===== src/rtl/uart_pkg.sv =====
// -----------------------------------------------------------------------------
// uart_pkg
//
// Definitions shared by the UART blocks (receiver and transmitter):
//   - uart_state_e : FSM state encoding, also driven out as the 8-bit status code
//   - MID_TICK     : 16x tick index of the start-bit midpoint
//   - LAST_TICK    : 16x tick index that ends a bit period
//   - uart_frame_t : frame-format descriptor used by the TX side
//   - parity_bit() : parity bit for a data word, even or odd sense
// -----------------------------------------------------------------------------
package uart_pkg;

  typedef enum logic [7:0] {
    ST_IDLE       = 8'd1,
    ST_START      = 8'd2,
    ST_DATA       = 8'd3,
    ST_PARITY     = 8'd4,
    ST_STOP       = 8'd5,
    ST_BREAK_WAIT = 8'd6,
    ST_DONE       = 8'd255
  } uart_state_e;

  localparam logic [3:0] MID_TICK  = 4'd7;
  localparam logic [3:0] LAST_TICK = 4'd15;

  typedef struct packed {
    logic [3:0] data_bits;   // 5..8
    logic       parity_en;
    logic       parity_odd;
    logic       two_stop;
  } uart_frame_t;

  // Parity bit that makes the total count of ones even (odd = 0) or odd (odd = 1).
  function automatic logic parity_bit(input logic [7:0] data, input logic odd);
    return (^data) ^ odd;
  endfunction

endpackage


===== src/rtl/uart_rx_sync.sv =====
// -----------------------------------------------------------------------------
// uart_rx_sync
//
// Multi-stage synchroniser for the asynchronous serial line.
//   main_clk : system clock
//   areset   : asynchronous active-high reset
//   rx_i     : raw asynchronous serial input
//   rx_o     : synchronised serial line
// Parameter SYNC_STAGES (>= 2) sets the number of flip-flop stages.
// -----------------------------------------------------------------------------
module uart_rx_sync #(
  parameter int unsigned SYNC_STAGES = 2
) (
  input  logic main_clk,
  input  logic areset,
  input  logic rx_i,
  output logic rx_o
);

  logic [SYNC_STAGES-1:0] sync_q;

  // NOTE: stages reset to 1 (idle line level) so leaving reset cannot look like
  // a falling start edge.
  always_ff @(posedge main_clk or posedge areset) begin
    if (areset) begin
      sync_q <= '1;
    end else begin
      sync_q <= {sync_q[SYNC_STAGES-2:0], rx_i};
    end
  end

  assign rx_o = sync_q[SYNC_STAGES-1];

endmodule


===== src/rtl/uart_rx.sv =====
// -----------------------------------------------------------------------------
// uart_rx
//
// 16x-oversampled UART receiver (start, DATA_BITS data LSB first, optional
// parity, one stop bit) with valid/ready output handshake.
//   main_clk    : system clock
//   areset      : asynchronous active-high reset
//   enable      : registered; allows a new frame to start (checked in IDLE only)
//   tick_16x    : one-cycle pulse at 16x the baud rate
//   rx          : asynchronous serial line, idle high
//   rx_ready    : consumer accepts rx_data
//   rx_data     : received word, right-aligned
//   rx_valid    : rx_data / frame_err / parity_err are valid
//   frame_err   : stop bit sampled low (held with rx_data)
//   parity_err  : parity mismatch (held with rx_data), 0 without parity
//   overrun_err : one-cycle pulse when an unconsumed word is overwritten
//   busy        : FSM not in IDLE
//   status      : current state code
// Compile-time option: define UART_RX_PARITY_EN to add the parity bit.
// -----------------------------------------------------------------------------
module uart_rx
  import uart_pkg::*;
#(
  parameter int unsigned DATA_BITS   = 8,
  parameter int unsigned SYNC_STAGES = 2,
  parameter int unsigned PARITY_ODD  = 0
) (
  input  logic                 main_clk,
  input  logic                 areset,
  input  logic                 enable,
  input  logic                 tick_16x,
  input  logic                 rx,
  input  logic                 rx_ready,
  output logic [DATA_BITS-1:0] rx_data,
  output logic                 rx_valid,
  output logic                 frame_err,
  output logic                 parity_err,
  output logic                 overrun_err,
  output logic                 busy,
  output logic [7:0]           status
);

  localparam logic [3:0] LAST_BIT = 4'(DATA_BITS - 1);
  localparam logic       PAR_ODD  = (PARITY_ODD != 0);

  uart_state_e          state_q, state_d;
  logic                 rx_s;
  logic                 enable_q;
  logic [3:0]           tick_cnt_q, tick_cnt_d;
  logic [3:0]           bit_cnt_q, bit_cnt_d;
  logic [DATA_BITS-1:0] shift_q, shift_d;
  logic                 stop_bit_q, stop_bit_d;
  logic [DATA_BITS-1:0] rx_data_q, rx_data_d;
  logic                 rx_valid_q, rx_valid_d;
  logic                 frame_err_q, frame_err_d;
  logic                 overrun_q, overrun_d;
  logic                 counting, mid_tick, last_tick;

  uart_rx_sync #(
    .SYNC_STAGES (SYNC_STAGES)
  ) u_sync (
    .main_clk (main_clk),
    .areset   (areset),
    .rx_i     (rx),
    .rx_o     (rx_s)
  );

  assign counting  = state_q inside {ST_START, ST_DATA, ST_PARITY, ST_STOP};
  assign mid_tick  = tick_16x && (tick_cnt_q == MID_TICK);
  assign last_tick = tick_16x && (tick_cnt_q == LAST_TICK);

  // ---------------------------------------------------------------- state register
  // NOTE: sequential state uses non-blocking assignments so every flop samples
  // the pre-edge values regardless of process ordering.
  always_ff @(posedge main_clk or posedge areset) begin
    if (areset) begin
      state_q <= ST_IDLE;
    end else begin
      state_q <= state_d;
    end
  end

  // ---------------------------------------------------------------- next state
  // NOTE: every combinational output gets a default first, so no path can
  // leave it unassigned and infer a latch.
  always_comb begin
    state_d = state_q;
    case (state_q)
      ST_IDLE:       if (enable_q && !rx_s) state_d = ST_START;
      ST_START:      if (mid_tick) state_d = rx_s ? ST_IDLE : ST_DATA;
      ST_DATA: begin
        if (last_tick && (bit_cnt_q == LAST_BIT)) begin
`ifdef UART_RX_PARITY_EN
          state_d = ST_PARITY;
`else
          state_d = ST_STOP;
`endif
        end
      end
`ifdef UART_RX_PARITY_EN
      ST_PARITY:     if (last_tick) state_d = ST_STOP;
`endif
      ST_STOP:       if (last_tick) state_d = ST_DONE;
      ST_DONE:       state_d = stop_bit_q ? ST_IDLE : ST_BREAK_WAIT;
      // Hold off until the line returns high so a break cannot start frames.
      ST_BREAK_WAIT: if (rx_s) state_d = ST_IDLE;
      default:       state_d = ST_IDLE;
    endcase
  end

  // ---------------------------------------------------------------- datapath / outputs
`ifdef UART_RX_PARITY_EN
  logic par_err_q, par_err_d;
  logic parity_err_q, parity_err_d;
`endif

  always_comb begin
    tick_cnt_d  = tick_cnt_q;
    bit_cnt_d   = bit_cnt_q;
    shift_d     = shift_q;
    stop_bit_d  = stop_bit_q;
    rx_data_d   = rx_data_q;
    rx_valid_d  = rx_valid_q;
    frame_err_d = frame_err_q;
    overrun_d   = 1'b0;
`ifdef UART_RX_PARITY_EN
    par_err_d    = par_err_q;
    parity_err_d = parity_err_q;
`endif

    if (state_d != state_q) begin
      tick_cnt_d = '0;
    end else if (counting && tick_16x) begin
      tick_cnt_d = tick_cnt_q + 4'd1;
    end

    if (state_q == ST_IDLE) begin
      bit_cnt_d = '0;
    end

    // Right shift: the first (LSB) bit ends up at bit 0 after DATA_BITS shifts.
    if ((state_q == ST_DATA) && last_tick) begin
      shift_d   = {rx_s, shift_q[DATA_BITS-1:1]};
      bit_cnt_d = bit_cnt_q + 4'd1;
    end

`ifdef UART_RX_PARITY_EN
    if ((state_q == ST_PARITY) && last_tick) begin
      par_err_d = rx_s ^ parity_bit(8'(shift_q), PAR_ODD);
    end
`endif

    if ((state_q == ST_STOP) && last_tick) begin
      stop_bit_d = rx_s;
    end

    if (rx_valid_q && rx_ready) begin
      rx_valid_d = 1'b0;
    end

    // A new word always loads; it only counts as an overrun if the old one
    // is still pending and not being taken on this same edge.
    if (state_q == ST_DONE) begin
      rx_data_d   = shift_q;
      frame_err_d = ~stop_bit_q;
      rx_valid_d  = 1'b1;
      overrun_d   = rx_valid_q && !rx_ready;
`ifdef UART_RX_PARITY_EN
      parity_err_d = par_err_q;
`endif
    end
  end

  always_ff @(posedge main_clk or posedge areset) begin
    if (areset) begin
      enable_q    <= 1'b0;
      tick_cnt_q  <= '0;
      bit_cnt_q   <= '0;
      shift_q     <= '0;
      stop_bit_q  <= 1'b1;
      rx_data_q   <= '0;
      rx_valid_q  <= 1'b0;
      frame_err_q <= 1'b0;
      overrun_q   <= 1'b0;
`ifdef UART_RX_PARITY_EN
      par_err_q    <= 1'b0;
      parity_err_q <= 1'b0;
`endif
    end else begin
      enable_q    <= enable;
      tick_cnt_q  <= tick_cnt_d;
      bit_cnt_q   <= bit_cnt_d;
      shift_q     <= shift_d;
      stop_bit_q  <= stop_bit_d;
      rx_data_q   <= rx_data_d;
      rx_valid_q  <= rx_valid_d;
      frame_err_q <= frame_err_d;
      overrun_q   <= overrun_d;
`ifdef UART_RX_PARITY_EN
      par_err_q    <= par_err_d;
      parity_err_q <= parity_err_d;
`endif
    end
  end

  assign rx_data     = rx_data_q;
  assign rx_valid    = rx_valid_q;
  assign frame_err   = frame_err_q;
  assign overrun_err = overrun_q;
  assign busy        = (state_q != ST_IDLE);
  assign status      = state_q;

`ifdef UART_RX_PARITY_EN
  assign parity_err = parity_err_q;
`else
  logic unused_parity_odd;
  assign unused_parity_odd = PAR_ODD;
  assign parity_err        = 1'b0;
`endif

endmodule


===== config.mk =====
export PLATFORM = asap7
export DESIGN_NAME = uart_rx
export DESIGN_NICKNAME = d
export VERILOG_FILES = /design/src/rtl/uart_pkg.sv /design/src/rtl/uart_rx_sync.sv /design/src/rtl/uart_rx.sv
export SDC_FILE = /design/constraint.sdc
export NUM_CORES = 1
export LEC_CHECK = 0
export BUFFER_PORTS_ARGS = -buffer_cell BUFx3_ASAP7_75t_R
export CAP_MARGIN = 40
export CORE_MARGIN = 2.5
export CORE_UTILIZATION = 51
export CORNER = WC
export DETAILED_ROUTE_END_ITERATION = 8
export PLACE_DENSITY = 0.76
export SYNTH_ARGS = -nofsm -noshare
export SYNTH_HDL_FRONTEND = slang
export SYNTH_SLANG_ARGS = --single-unit

===== constraint.sdc =====
# times in ps, capacitances in fF
create_clock -name main_clk -period 400 [get_ports main_clk]
set_input_delay 60 -clock main_clk [delete_from_list [all_inputs] [get_ports main_clk]]
set_output_delay 60 -clock main_clk [all_outputs]
set_load 0.5 [all_outputs]

==> metrics.md, run 1 <==
| Metric | Value |
|---|---|
| Status | completed |
| Fin. Hold Viols | 0 |
| Leakage power | 384 nW |
| Post-Synthesis Cells | 183 |
| GRT overflow | 0 |
| Fin. max-slew vios | 0 |
| CTS tree | done |
| FF+latch count, synth | 35 |
| Design Area, Final | 32.4 um^2 |
| First-pass GRT wire length | 769 um |
| Worst rel slew slack | 0.676 |
| Critical path arrival | 432 ps |
| Drt pass-1 iters | 3 |
| Die span in x | 12.1 um |
| Iter 0 DRT Violations | 41 |
| Tcrit/Tclk final | 0.962 |
| Diode count | 0 |
| Die Y | 12.1 um |
| Setup_tns | 0 ps |
| VDD IR max | 1.45 mV |
| Vias in the first global route | 1635 |
| Initial Utilization | 0.539 |
| Area post-placement | 30.6 um^2 |
| Post-route ant nets | 0 |
| Critical Setup Path Class | reg2reg |
| Port Buf Inserts | 25 |
| Layout area overhead | 27.0% |
| Vias/cell | 5.72 |
| Via count | 1784 |
| IO Count | 27 |
| RSZ-0062 raised after global routing | false |
| DRC viols | 0 |
| Share of cells above drive strength 1 | 0.370 |
| Final WS setup | 15.4 ps |
| Final Net Count | 268 |
| Yosys warns | 1 |
| Place WS | 15.0 ps |
| Final setup viols | 0 |
| Seq/Total Area, Yosys | 0.520 |
| Synth cell types | 26 |
| Die area | 146 um^2 |
| Routability Congestion | 0.504 |
| Hold Path Class | in2reg |
| Critical path peak fanout | 7 |
| Number of fill cells in the layout | 235 |
| Maximum clock insertion buffer count | 2 |
| Max frequency | 2.60 GHz |
| Clock Skew | 8.43 ps |
| Crit path required time | 447 ps |
| Post-Route WL | 461 um |
| Clock Latency Late Sink | 76 ps |
| Core Box Area | 47.4 um^2 |
| Reg clk slew, reported paths | 49 ps |
| Avg WL per Cell | 1.48 um |
| CP startpoint kind | flop |
| Clock sink count | 35 |
| GRT Util Overall | 0.0390 |
| Slew @ Worst Pin | 104 ps |
| Pwr/cell area | 5410 nW/um^2 |
| Largest net degree at the start of global routing | 23 |
| Clock H-tree levels | 2 |
| Max-cap viol count | 0 |
| Synthesized cell area | 25.5 um^2 |
| Synthesized area per cell | 0.140 um^2 |
| Tmin final | 385 ps |
| Clock root cell | BUFx2 |
| Hpwl dp | 351 um |
| Cell Rows | 25 |
| CP Capture Type | flop |
| CTS Buf Count | 5 |
| Final core area utilization | 0.684 |
## stage by stage
step	power, mW	instances	hold slack (ps)
6_report	0.175	312	9.24
3_5_place_dp	0.122	292	64.7
4_1_cts	0.174	307	1.54
2_1_floorplan	0.108	217	41.1
3_3_place_gp	0.122	292	64.7
5_1_grt	0.183	312	5.00
## where the power goes
part	switching (mW)	leakage [nW]	internal, mW
combinational	0.0315	305	0.0336
sequential	0.00488	67.4	0.0556
clock	0.0247	12.3	0.0247
total	0.0612	384	0.114
## cells in the mapped netlist
library cell / number / area share
XNOR2x2: 3 / 0.019
BUFx2: 9 / 0.026
AO21x1: 3 / 0.010
AND2x2: 5 / 0.017
OR3x1: 14 / 0.048
OA211x2: 3 / 0.014
AND4x1: 5 / 0.020
OR2x2: 2 / 0.0069
NOR2x1: 4 / 0.014
AND3x1: 13 / 0.045
BUFx6f: 1 / 0.0057
TIEHIx1: 1 / 0.0017
DFFASRHQNx1: 35 / 0.52
INVx2: 5 / 0.011
OR4x1: 3 / 0.012
OR5x1: 2 / 0.0091
NAND2x1: 11 / 0.038
AOI21x1: 1 / 0.0046
AO32x1: 1 / 0.0046
OAI21x1: 1 / 0.0046
INVx1: 34 / 0.058
AO221x1: 3 / 0.017
BUFx3: 2 / 0.0069
XOR2x2: 1 / 0.0063
OA21x2: 20 / 0.080
TIELOx1: 1 / 0.0017
## flip-flops by register name, summed over array words and instances (netlist names)
signal and flops:
rx_valid 1, enable_q 1, stop_bit_q 1, rx_data 8, overrun_err 1, status 4, tick_cnt_q 4, u_sync.sync_q 2
shift_q 8, frame_err 1, bit_cnt_q 4
## cell families (layout without fill, tap and decap cells)
| kind of cell | Yosys count | in the layout | synth area share |
|---|---|---|---|
| xor+xnor | 4 | 4 | 0.0251 |
| buf+inv | 51 | 96 | 0.108 |
| flops | 35 | 35 | 0.520 |
| other cells | 2 | 36 | 0.00343 |
| compound gates | 32 | 32 | 0.135 |
| simple gates | 59 | 59 | 0.209 |
## path summary, 6_finish.rpt
kind | start | end | slack, ps | cells after the start
max | status[0] | shift_q[2] | 15 | 6
min | rx_ready | rx_valid | 9 | 3
max reg2reg | status[0] | shift_q[2] | 15 | 6
min reg2reg | u_sync.sync_q[0] | u_sync.sync_q[1] | 70 | 1
max in group asynchronous | areset | bit_cnt_q[3] | 253 | 4
min in group asynchronous | areset | status[6] | 19 | 3
## per-layer routing
layer,routed length [um],vias up,track usage
M1,-,708,-
M2,175,954,0.0881
M3,229,107,0.0757
M4,46,15,0.0161
M5,9,0,0.00987
M6,0,0,0
M7,0,-,0
## timing repair
action | 4_1_cts | 5_1_grt
hold buffers | 4 | 2
hold endpoints to repair | 12 | 2
endpoints found under the setup margin | 1 | 1
resized for setup | 0 | 1
setup buffers | 4 | 3
## critical path, cell delays in order, from the launching register on
cell         delay [ps]
DFFASRHQNx1         103
BUFx3                37
INVx2                22
AND4x1               67
AND2x2               53
BUFx3                40
OA21x2               33
## cell type report
cell class              instances  area, um^2  area share
multi-input cells              95        9.42       0.291
clock buffers                   7       0.744      0.0229
repair buffers                 50        4.16       0.128
inverters                      39        1.79      0.0553
flip-flops and latches         35        13.3       0.409
tie cells                      36        1.57      0.0486
well taps                      50        1.46      0.0450
## placed cells by master, fill, tap and decap left out
| cell | count |
|---|---|
| AND2x2 | 5 |
| AND3x1 | 13 |
| AND4x1 | 5 |
| AO21x1 | 3 |
| AO221x1 | 3 |
| AO32x1 | 1 |
| AOI21x1 | 1 |
| BUFx10 | 1 |
| BUFx2 | 22 |
| BUFx3 | 32 |
| BUFx5 | 1 |
| BUFx8 | 1 |
| DFFASRHQNx1 | 35 |
| INVx1 | 33 |
| INVx2 | 6 |
| NAND2x1 | 11 |
| NOR2x1 | 4 |
| OA211x2 | 3 |
| OA21x2 | 20 |
| OAI21x1 | 1 |
| OR2x2 | 2 |
| OR3x1 | 14 |
| OR4x1 | 3 |
| OR5x1 | 2 |
| TIEHIx1 | 35 |
| TIELOx1 | 1 |
| XNOR2x2 | 3 |
| XOR2x2 | 1 |
Power figures use the tool's default switching activity.
==> inputs of run 2 (changes only) <==
- CORE_UTILIZATION: 51 -> 35
- PLACE_DENSITY: 0.76 -> not set
- SYNTH_HIERARCHICAL: not set -> 1
- SYNTH_MINIMUM_KEEP_SIZE: not set -> 0
==> run 2 against run 1 <==
  * Wire length increased by 9.1%
  * Synthesized area grew 5.6%
  * Clock power down 3%
  * Core utilization decreased by 21 points
  * Register-to-register slack worse by 2 ps
  * First-iteration DRC count shrank 24%
  * Die area is 30% higher
  * Synthesized cell count grew 1.6%
  * Non-clock buffer count grew 6
  * Critical path type unchanged
  * Critical endpoint is now stop_bit_q
  * Largest cell class unchanged
  * Largest power group unchanged
==> metrics.md, run 2 <==
| Metric | Value |
|---|---|
| Top sig layer | M5 (unchanged) |
| Initial Utilization | 0.370 (was 0.539) |
| Critical path peak fanout | 14 (was 7) |
| First-pass GRT wire length | 849 um (was 769 um) |
| Cell taking the most area after synthesis | DFFASRHQNx1 (unchanged) |
| Hold Path Class | in2async (was in2reg) |
| Iter 0 DRT Violations | 31 (was 41) |
| Most frequent cells in the layout | 35 x DFFASRHQNx1, 35 x TIEHIx1, 31 x BUFx2 (was 35 x DFFASRHQNx1, 35 x TIEHIx1, 33 x INVx1) |
| Drt pass-1 iters | 4 (was 3) |
| Max frequency | 2.59 GHz (was 2.60 GHz) |
| Synth cell types | 30 (was 26) |
| Worst rel slew slack | 0.451 (was 0.676) |
| Port Buf Inserts | 25 (unchanged) |
| WL M2 | 211 um (was 175 um) |
| CP delay by family, top | simple AND/OR/NAND/NOR gates (unchanged) |
| DP Cell Count | 309 (was 292) |
| Yosys warns | 33 (was 1) |
| Clock sink count | 35 (unchanged) |
| Leakage power | 389 nW (was 384 nW) |
| Slack of the worst reg-to-reg path | 14 ps (was 15 ps) |
| Crit path required time | 451 ps (was 447 ps) |
| M4 wire len | 45 um (was 46 um) |
| Slowest cell on the critical path | DFFASRHQNx1 (unchanged) |
| Maximum clock insertion buffer count | 2 (unchanged) |
| CTS Buf Count | 5 (unchanged) |
| DR WL M3 | 235 um (was 229 um) |
| DRC viols | 0 (unchanged) |
| Post-Route WL | 503 um (was 461 um) |
| Clock H-tree levels | 2 (unchanged) |
| Hpwl dp | 388 um (was 351 um) |
| Clock Latency Late Sink | 79 ps (was 76 ps) |
| Critical Setup Path Class | reg2reg (unchanged) |
| Die area | 190 um^2 (was 146 um^2) |
| IO Count | 27 (unchanged) |
| Diode count | 0 (unchanged) |
| Tcrit/Tclk final | 0.966 (was 0.962) |
| Overall Power | 199 uW (was 175 uW) |
| Reg2Reg Depth | 5 (was 6) |
| Crit-path most repeated cell | OR3x1 (was BUFx3) |
| GRT Util Overall | 0.0336 (was 0.0390) |
| FF+latch count, synth | 35 (unchanged) |
| Layout area overhead | 28.3% (was 27.0%) |
| Seq/Total Area, Yosys | 0.492 (was 0.520) |
| Die Y | 13.8 um (was 12.1 um) |
| Post-route ant nets | 0 (unchanged) |
| Via count | 1873 (was 1784) |
| Share of cells above drive strength 1 | 0.410 (was 0.370) |
| Largest net degree at the start of global routing | 27 (was 23) |
| Clock root cell | BUFx2 (unchanged) |
| VDD IR max | 2.14 mV (was 1.45 mV) |
| Vias in the first global route | 1802 (was 1635) |
| Pwr/cell area | 5760 nW/um^2 (was 5410 nW/um^2) |
| Top cells by count, synth | 35 x DFFASRHQNx1, 25 x INVx1, 25 x OA21x2 (was 35 x DFFASRHQNx1, 34 x INVx1, 20 x OA21x2) |
| Core Box Area | 72.8 um^2 (was 47.4 um^2) |
| Final setup viols | 0 (unchanged) |
| CP Capture Type | flop (unchanged) |
| Synth area leaders | DFFASRHQNx1 49%, OA21x2 9.5%, NAND2x1 4.5% (was DFFASRHQNx1 52%, OA21x2 8.0%, INVx1 5.8%) |
| Status | completed (unchanged) |
| Synth top area share | 0.492 (was 0.520) |
| Fin. max-slew vios | 0 (unchanged) |
| CTS tree | done (unchanged) |
| Post-Layout Cell Count | 330 (was 312) |
| Design Area, Final | 34.6 um^2 (was 32.4 um^2) |
| Clock Skew | 10.5 ps (was 8.43 ps) |
| Number of fill cells in the layout | 396 (was 235) |
| Vias/cell | 5.68 (was 5.72) |
| Final Net Count | 273 (was 268) |
| Reg2reg end | stop_bit_q (was shift_q[2]) |
| Area post-placement | 32.7 um^2 (was 30.6 um^2) |
| Slowest stage delay, CP | 100 ps (was 103 ps) |
| Post-Synthesis Cells | 186 (was 183) |
| Synthesized area per cell | 0.145 um^2 (was 0.140 um^2) |
| Synthesized cell area | 27.0 um^2 (was 25.5 um^2) |
| RSZ-0062 raised after global routing | true (was false) |
| Fin. Hold Viols | 0 (unchanged) |
| Top FF cell, synth | DFFASRHQNx1 (unchanged) |
| GRT overflow | 0 (unchanged) |
| Buf+Inv Stages, Crit Path | 1 (was 3) |
| Tmin final | 386 ps (was 385 ps) |
| Crit path cell chain | OR3x1, OR3x1, BUFx2, NOR2x1, OA21x2 (was BUFx3, INVx2, AND4x1, AND2x2, BUFx3, OA21x2) |
| Die span in x | 13.8 um (was 12.1 um) |
| Routability Congestion | 0.501 (was 0.504) |
| Reg clk slew, reported paths | 49 ps (about the same) |
| Top-count cell post-synth | DFFASRHQNx1 (unchanged) |
| Critical path arrival | 438 ps (was 432 ps) |
| Max-cap viol count | 0 (unchanged) |
| Async SR Flop Fraction | 1.00 (unchanged) |
| Cell Rows | 31 (was 25) |
| CP startpoint kind | flop (unchanged) |
| Critical R2R Launch | tick_cnt_q[1] (was status[0]) |
| Avg WL per Cell | 1.52 um (was 1.48 um) |
| Slew @ Worst Pin | 176 ps (was 104 ps) |
==> run 2: how the worst max path moves through the flow <==
stage,depth (start not counted),startpoint,end
detailed placement,5,tick_cnt_q[1],stop_bit_q
floorplan,6,tick_cnt_q[0],shift_q[0]
finish,5,tick_cnt_q[1],stop_bit_q
CTS,4,status[2],busy
global placement,5,tick_cnt_q[0],stop_bit_q
global route,4,status[3],busy
==> run 2: power breakdown <==
part	total (mW)	switching (mW)	internal [mW]
clock	0.0482	0.0271	0.0211
sequential	0.0659	0.00350	0.0623
combinational	0.0852	0.0414	0.0436
==> run 2: logic make-up after synthesis <==
group | synth area share
other cells | 0.00487
simple gates | 0.181
flops | 0.492
xor+xnor | 0.0357
compound gates | 0.190
buf+inv | 0.0968
==> run 2: final cells by class <==
class	count	area [um^2]	area share
clock inverters	1	0.0875	0.00253
multi-input cells	103	11.1	0.322
clock buffers	7	0.642	0.0185
tie cells	36	1.57	0.0455
flip-flops and latches	35	13.3	0.384
inverters	30	1.44	0.0417
well taps	62	1.81	0.0523
repair buffers	56	4.62	0.134
==> run 2: worst min-delay path, cell delays in order <==
cell,delay (ps)
BUFx2,23
BUFx3,26
BUFx2,29
INVx3,11
==> run 2: metal layers <==
metal | global-route usage | vias to the layer above
M1 | - | 738
M4 | 0.0177 | 13
M7 | 0 | -
M3 | 0.0635 | 80
M5 | 0.00731 | 0
M6 | 0 | 0
M2 | 0.0750 | 1042
==> run 2: timing repair <==
item / 4_1_cts / 5_1_grt
gates resized for setup: 0 / 3
setup buffers: 5 / 2
pin swaps: 1 / 4
setup endpoints to repair: 1 / 9
hold endpoints to repair: 6 / 1
hold buffers: 7 / 1
==> run 2: through the flow <==
stage          worst slack, ps  TNS, ps  utilization  hold slack (ps)
5_1_grt                  -2.40    -2.40        0.475             14.5
3_5_place_dp              19.0        0        0.450             58.6
6_report                  13.7        0        0.475             20.3
2_1_floorplan             13.3        0            -             26.4
4_1_cts                  0.871        0        0.472             3.11
3_3_place_gp              24.2        0        0.450             58.1
==> inputs of run 3 (changes only) <==
- BUFFER_PORTS_ARGS: -buffer_cell BUFx3_ASAP7_75t_R -> not set
- DONT_BUFFER_PORTS: not set -> 1
==> run 3 against run 2 <==
  * Sequential power down 2%
  * Sequential share of layout area up 3.0 points
  * Fmax down 0.42%
  * Global-route usage down 0.22 points
  * Combinational power down 19%
  * Die area unchanged
  * Largest cell class unchanged
  * Largest power group unchanged
  * Highest routed layer unchanged
==> metrics.md, run 3 (synthesis gave the netlist of run 2 again) <==
| Metric | Value |
|---|---|
| Tcrit/Tclk final | 0.970 (was 0.966) |
| Die Y | 13.8 um (unchanged) |
| Hpwl dp | 369 um (was 388 um) |
| Reg clk slew, reported paths | 54 ps (was 49 ps) |
| Critical Setup Path Class | reg2reg (unchanged) |
| CP startpoint kind | flop (unchanged) |
| Post-Route WL | 472 um (was 503 um) |
| Maximum clock insertion buffer count | 2 (unchanged) |
| Max-cap viol count | 0 (unchanged) |
| Final setup viols | 0 (unchanged) |
| Diode count | 0 (unchanged) |
| Post-route ant nets | 0 (unchanged) |
| Place WS | 13.9 ps (was 19.0 ps) |
| Iter 0 DRT Violations | 69 (was 31) |
| Cell Rows | 31 (unchanged) |
| Most frequent cells in the layout | 35 x DFFASRHQNx1, 35 x TIEHIx1, 32 x BUFx2 (was 35 x DFFASRHQNx1, 35 x TIEHIx1, 31 x BUFx2) |
| Number of fill cells in the layout | 386 (was 396) |
| Hold Path Class | in2async (unchanged) |
| Core Box Area | 72.8 um^2 (unchanged) |
| Status | completed (unchanged) |
| Multi-input logic area | 10.9 um^2 (was 11.1 um^2) |
| Pwr/cell area | 5690 nW/um^2 (was 5760 nW/um^2) |
| Via count | 1742 (was 1873) |
| Share of cells above drive strength 1 | 0.342 (was 0.410) |
| Largest net degree at the start of global routing | 24 (was 27) |
| CP Capture Type | flop (unchanged) |
| Leakage power | 317 nW (was 389 nW) |
| Initial Utilization | 0.370 (unchanged) |
| Post-Layout Cell Count | 305 (was 330) |
| Clock sink count | 35 (unchanged) |
| GRT overflow | 0 (unchanged) |
| Fin. Hold Viols | 0 (unchanged) |
| Reg area | 13.3 um^2 (unchanged) |
| Final Net Count | 248 (was 273) |
| CTS tree | done (unchanged) |
| Worst rel slew slack | 0.505 (was 0.451) |
| IO Count | 27 (unchanged) |
| Routability Congestion | 0.508 (was 0.501) |
| Max frequency | 2.58 GHz (was 2.59 GHz) |
| Die span in x | 13.8 um (unchanged) |
| Clock root cell | BUFx2 (unchanged) |
| Clock H-tree levels | 2 (unchanged) |
| RSZ-0062 raised after global routing | false (was true) |
| Final WS setup | 12.1 ps (was 13.7 ps) |
| Tmin final | 388 ps (was 386 ps) |
| Port Buf Inserts | 0 (was 25) |
| Vias/cell | 5.71 (was 5.68) |
| VDD IR max | 1.65 mV (was 2.14 mV) |
| Avg WL per Cell | 1.55 um (was 1.52 um) |
| Vias in the first global route | 1547 (was 1802) |
| Drt pass-1 iters | 4 (unchanged) |
| Die area | 190 um^2 (unchanged) |
| Layout area overhead | 19.1% (was 28.3%) |
| DP Cell Count | 284 (was 309) |
| Clock Skew | 9.00 ps (was 10.5 ps) |
| DRC viols | 0 (unchanged) |
| Final core area utilization | 0.441 (was 0.475) |
| CTS Buf Count | 5 (unchanged) |
| Clock Latency Late Sink | 79 ps (about the same) |
| Critical path arrival | 438 ps (about the same) |
| First-pass GRT wire length | 774 um (was 849 um) |
| Crit path required time | 450 ps (was 451 ps) |
| Setup_tns | 0 ps (unchanged) |
| GRT Util Overall | 0.0314 (was 0.0336) |
| Critical path peak fanout | 9 (was 14) |
| Fin. max-slew vios | 0 (unchanged) |
| Slew @ Worst Pin | 159 ps (was 176 ps) |
[run 3: changes by cell type in the layout (fill, tap and decap cells not counted), sizes merged]
cell and change:
BUF -26, INV +1
[run 3: path summary, 6_finish.rpt]
| path | cells past startpoint | slack [ps] | to | start |
|---|---|---|---|---|
| worst max-delay path | 5 | 12 | tick_cnt_q[2] | status[2] |
| worst min-delay path | 4 | 18 | u_sync/sync_q[1] | areset |
| worst max register to register | 5 | 12 | tick_cnt_q[2] | status[2] |
| worst min register to register | 1 | 75 | u_sync/sync_q[1] | u_sync/sync_q[0] |
| max in group asynchronous | 4 | 224 | rx_data[5] | areset |
| min in group main_clk | 3 | 25 | enable_q | enable |
[run 3: cell type report]
class	count	area share
well taps	62	0.0563
inverters	30	0.0450
repair buffers	31	0.0722
tie cells	36	0.0490
flip-flops and latches	35	0.413
clock buffers	6	0.0177
clock inverters	2	0.00545
multi-input cells	103	0.341
[run 3: layer usage]
layer	routed length [um]	GRT usage	vias to the layer above
M2	179	0.0678	948
M4	65	0.0222	17
M7	0	0	-
M6	0	0	0
M3	211	0.0539	89
M5	15	0.0109	0
M1	-	-	688
[run 3: critical path, cell delays in order, from the launching register on]
cell         delay, ps
DFFASRHQNx1        111
BUFx3               51
XOR2x2              63
AND5x1              65
XNOR2x2             37
OA21x2              30
[run 3: repair_timing]
item | CTS | global route
setup endpoints to repair | 0 | 9
gates resized for setup | 0 | 1
endpoints found under the hold margin | 26 | 1
setup buffers | 0 | 1
hold buffers | 11 | 1
[run 3: report_power, final]
| part | internal, mW | leakage [nW] | switching, mW | total, mW |
|---|---|---|---|---|
| clock network | 0.0203 | 11.8 | 0.0284 | 0.0487 |
| logic | 0.0313 | 227 | 0.0374 | 0.0689 |
| registers | 0.0623 | 77.8 | 0.00252 | 0.0649 |
[run 3: stage by stage]
| stage | hold WS (ps) | power, mW | area (um^2) |
|---|---|---|---|
| 2_1_floorplan | 26.4 | 0.126 | 28.4 |
| 3_3_place_gp | 27.4 | 0.134 | 30.4 |
| 3_5_place_dp | 27.9 | 0.135 | 30.4 |
| 4_1_cts | 0.382 | 0.184 | 31.9 |
| 5_1_grt | 13.1 | 0.191 | 32.1 |
| 6_report | 18.4 | 0.183 | 32.1 |
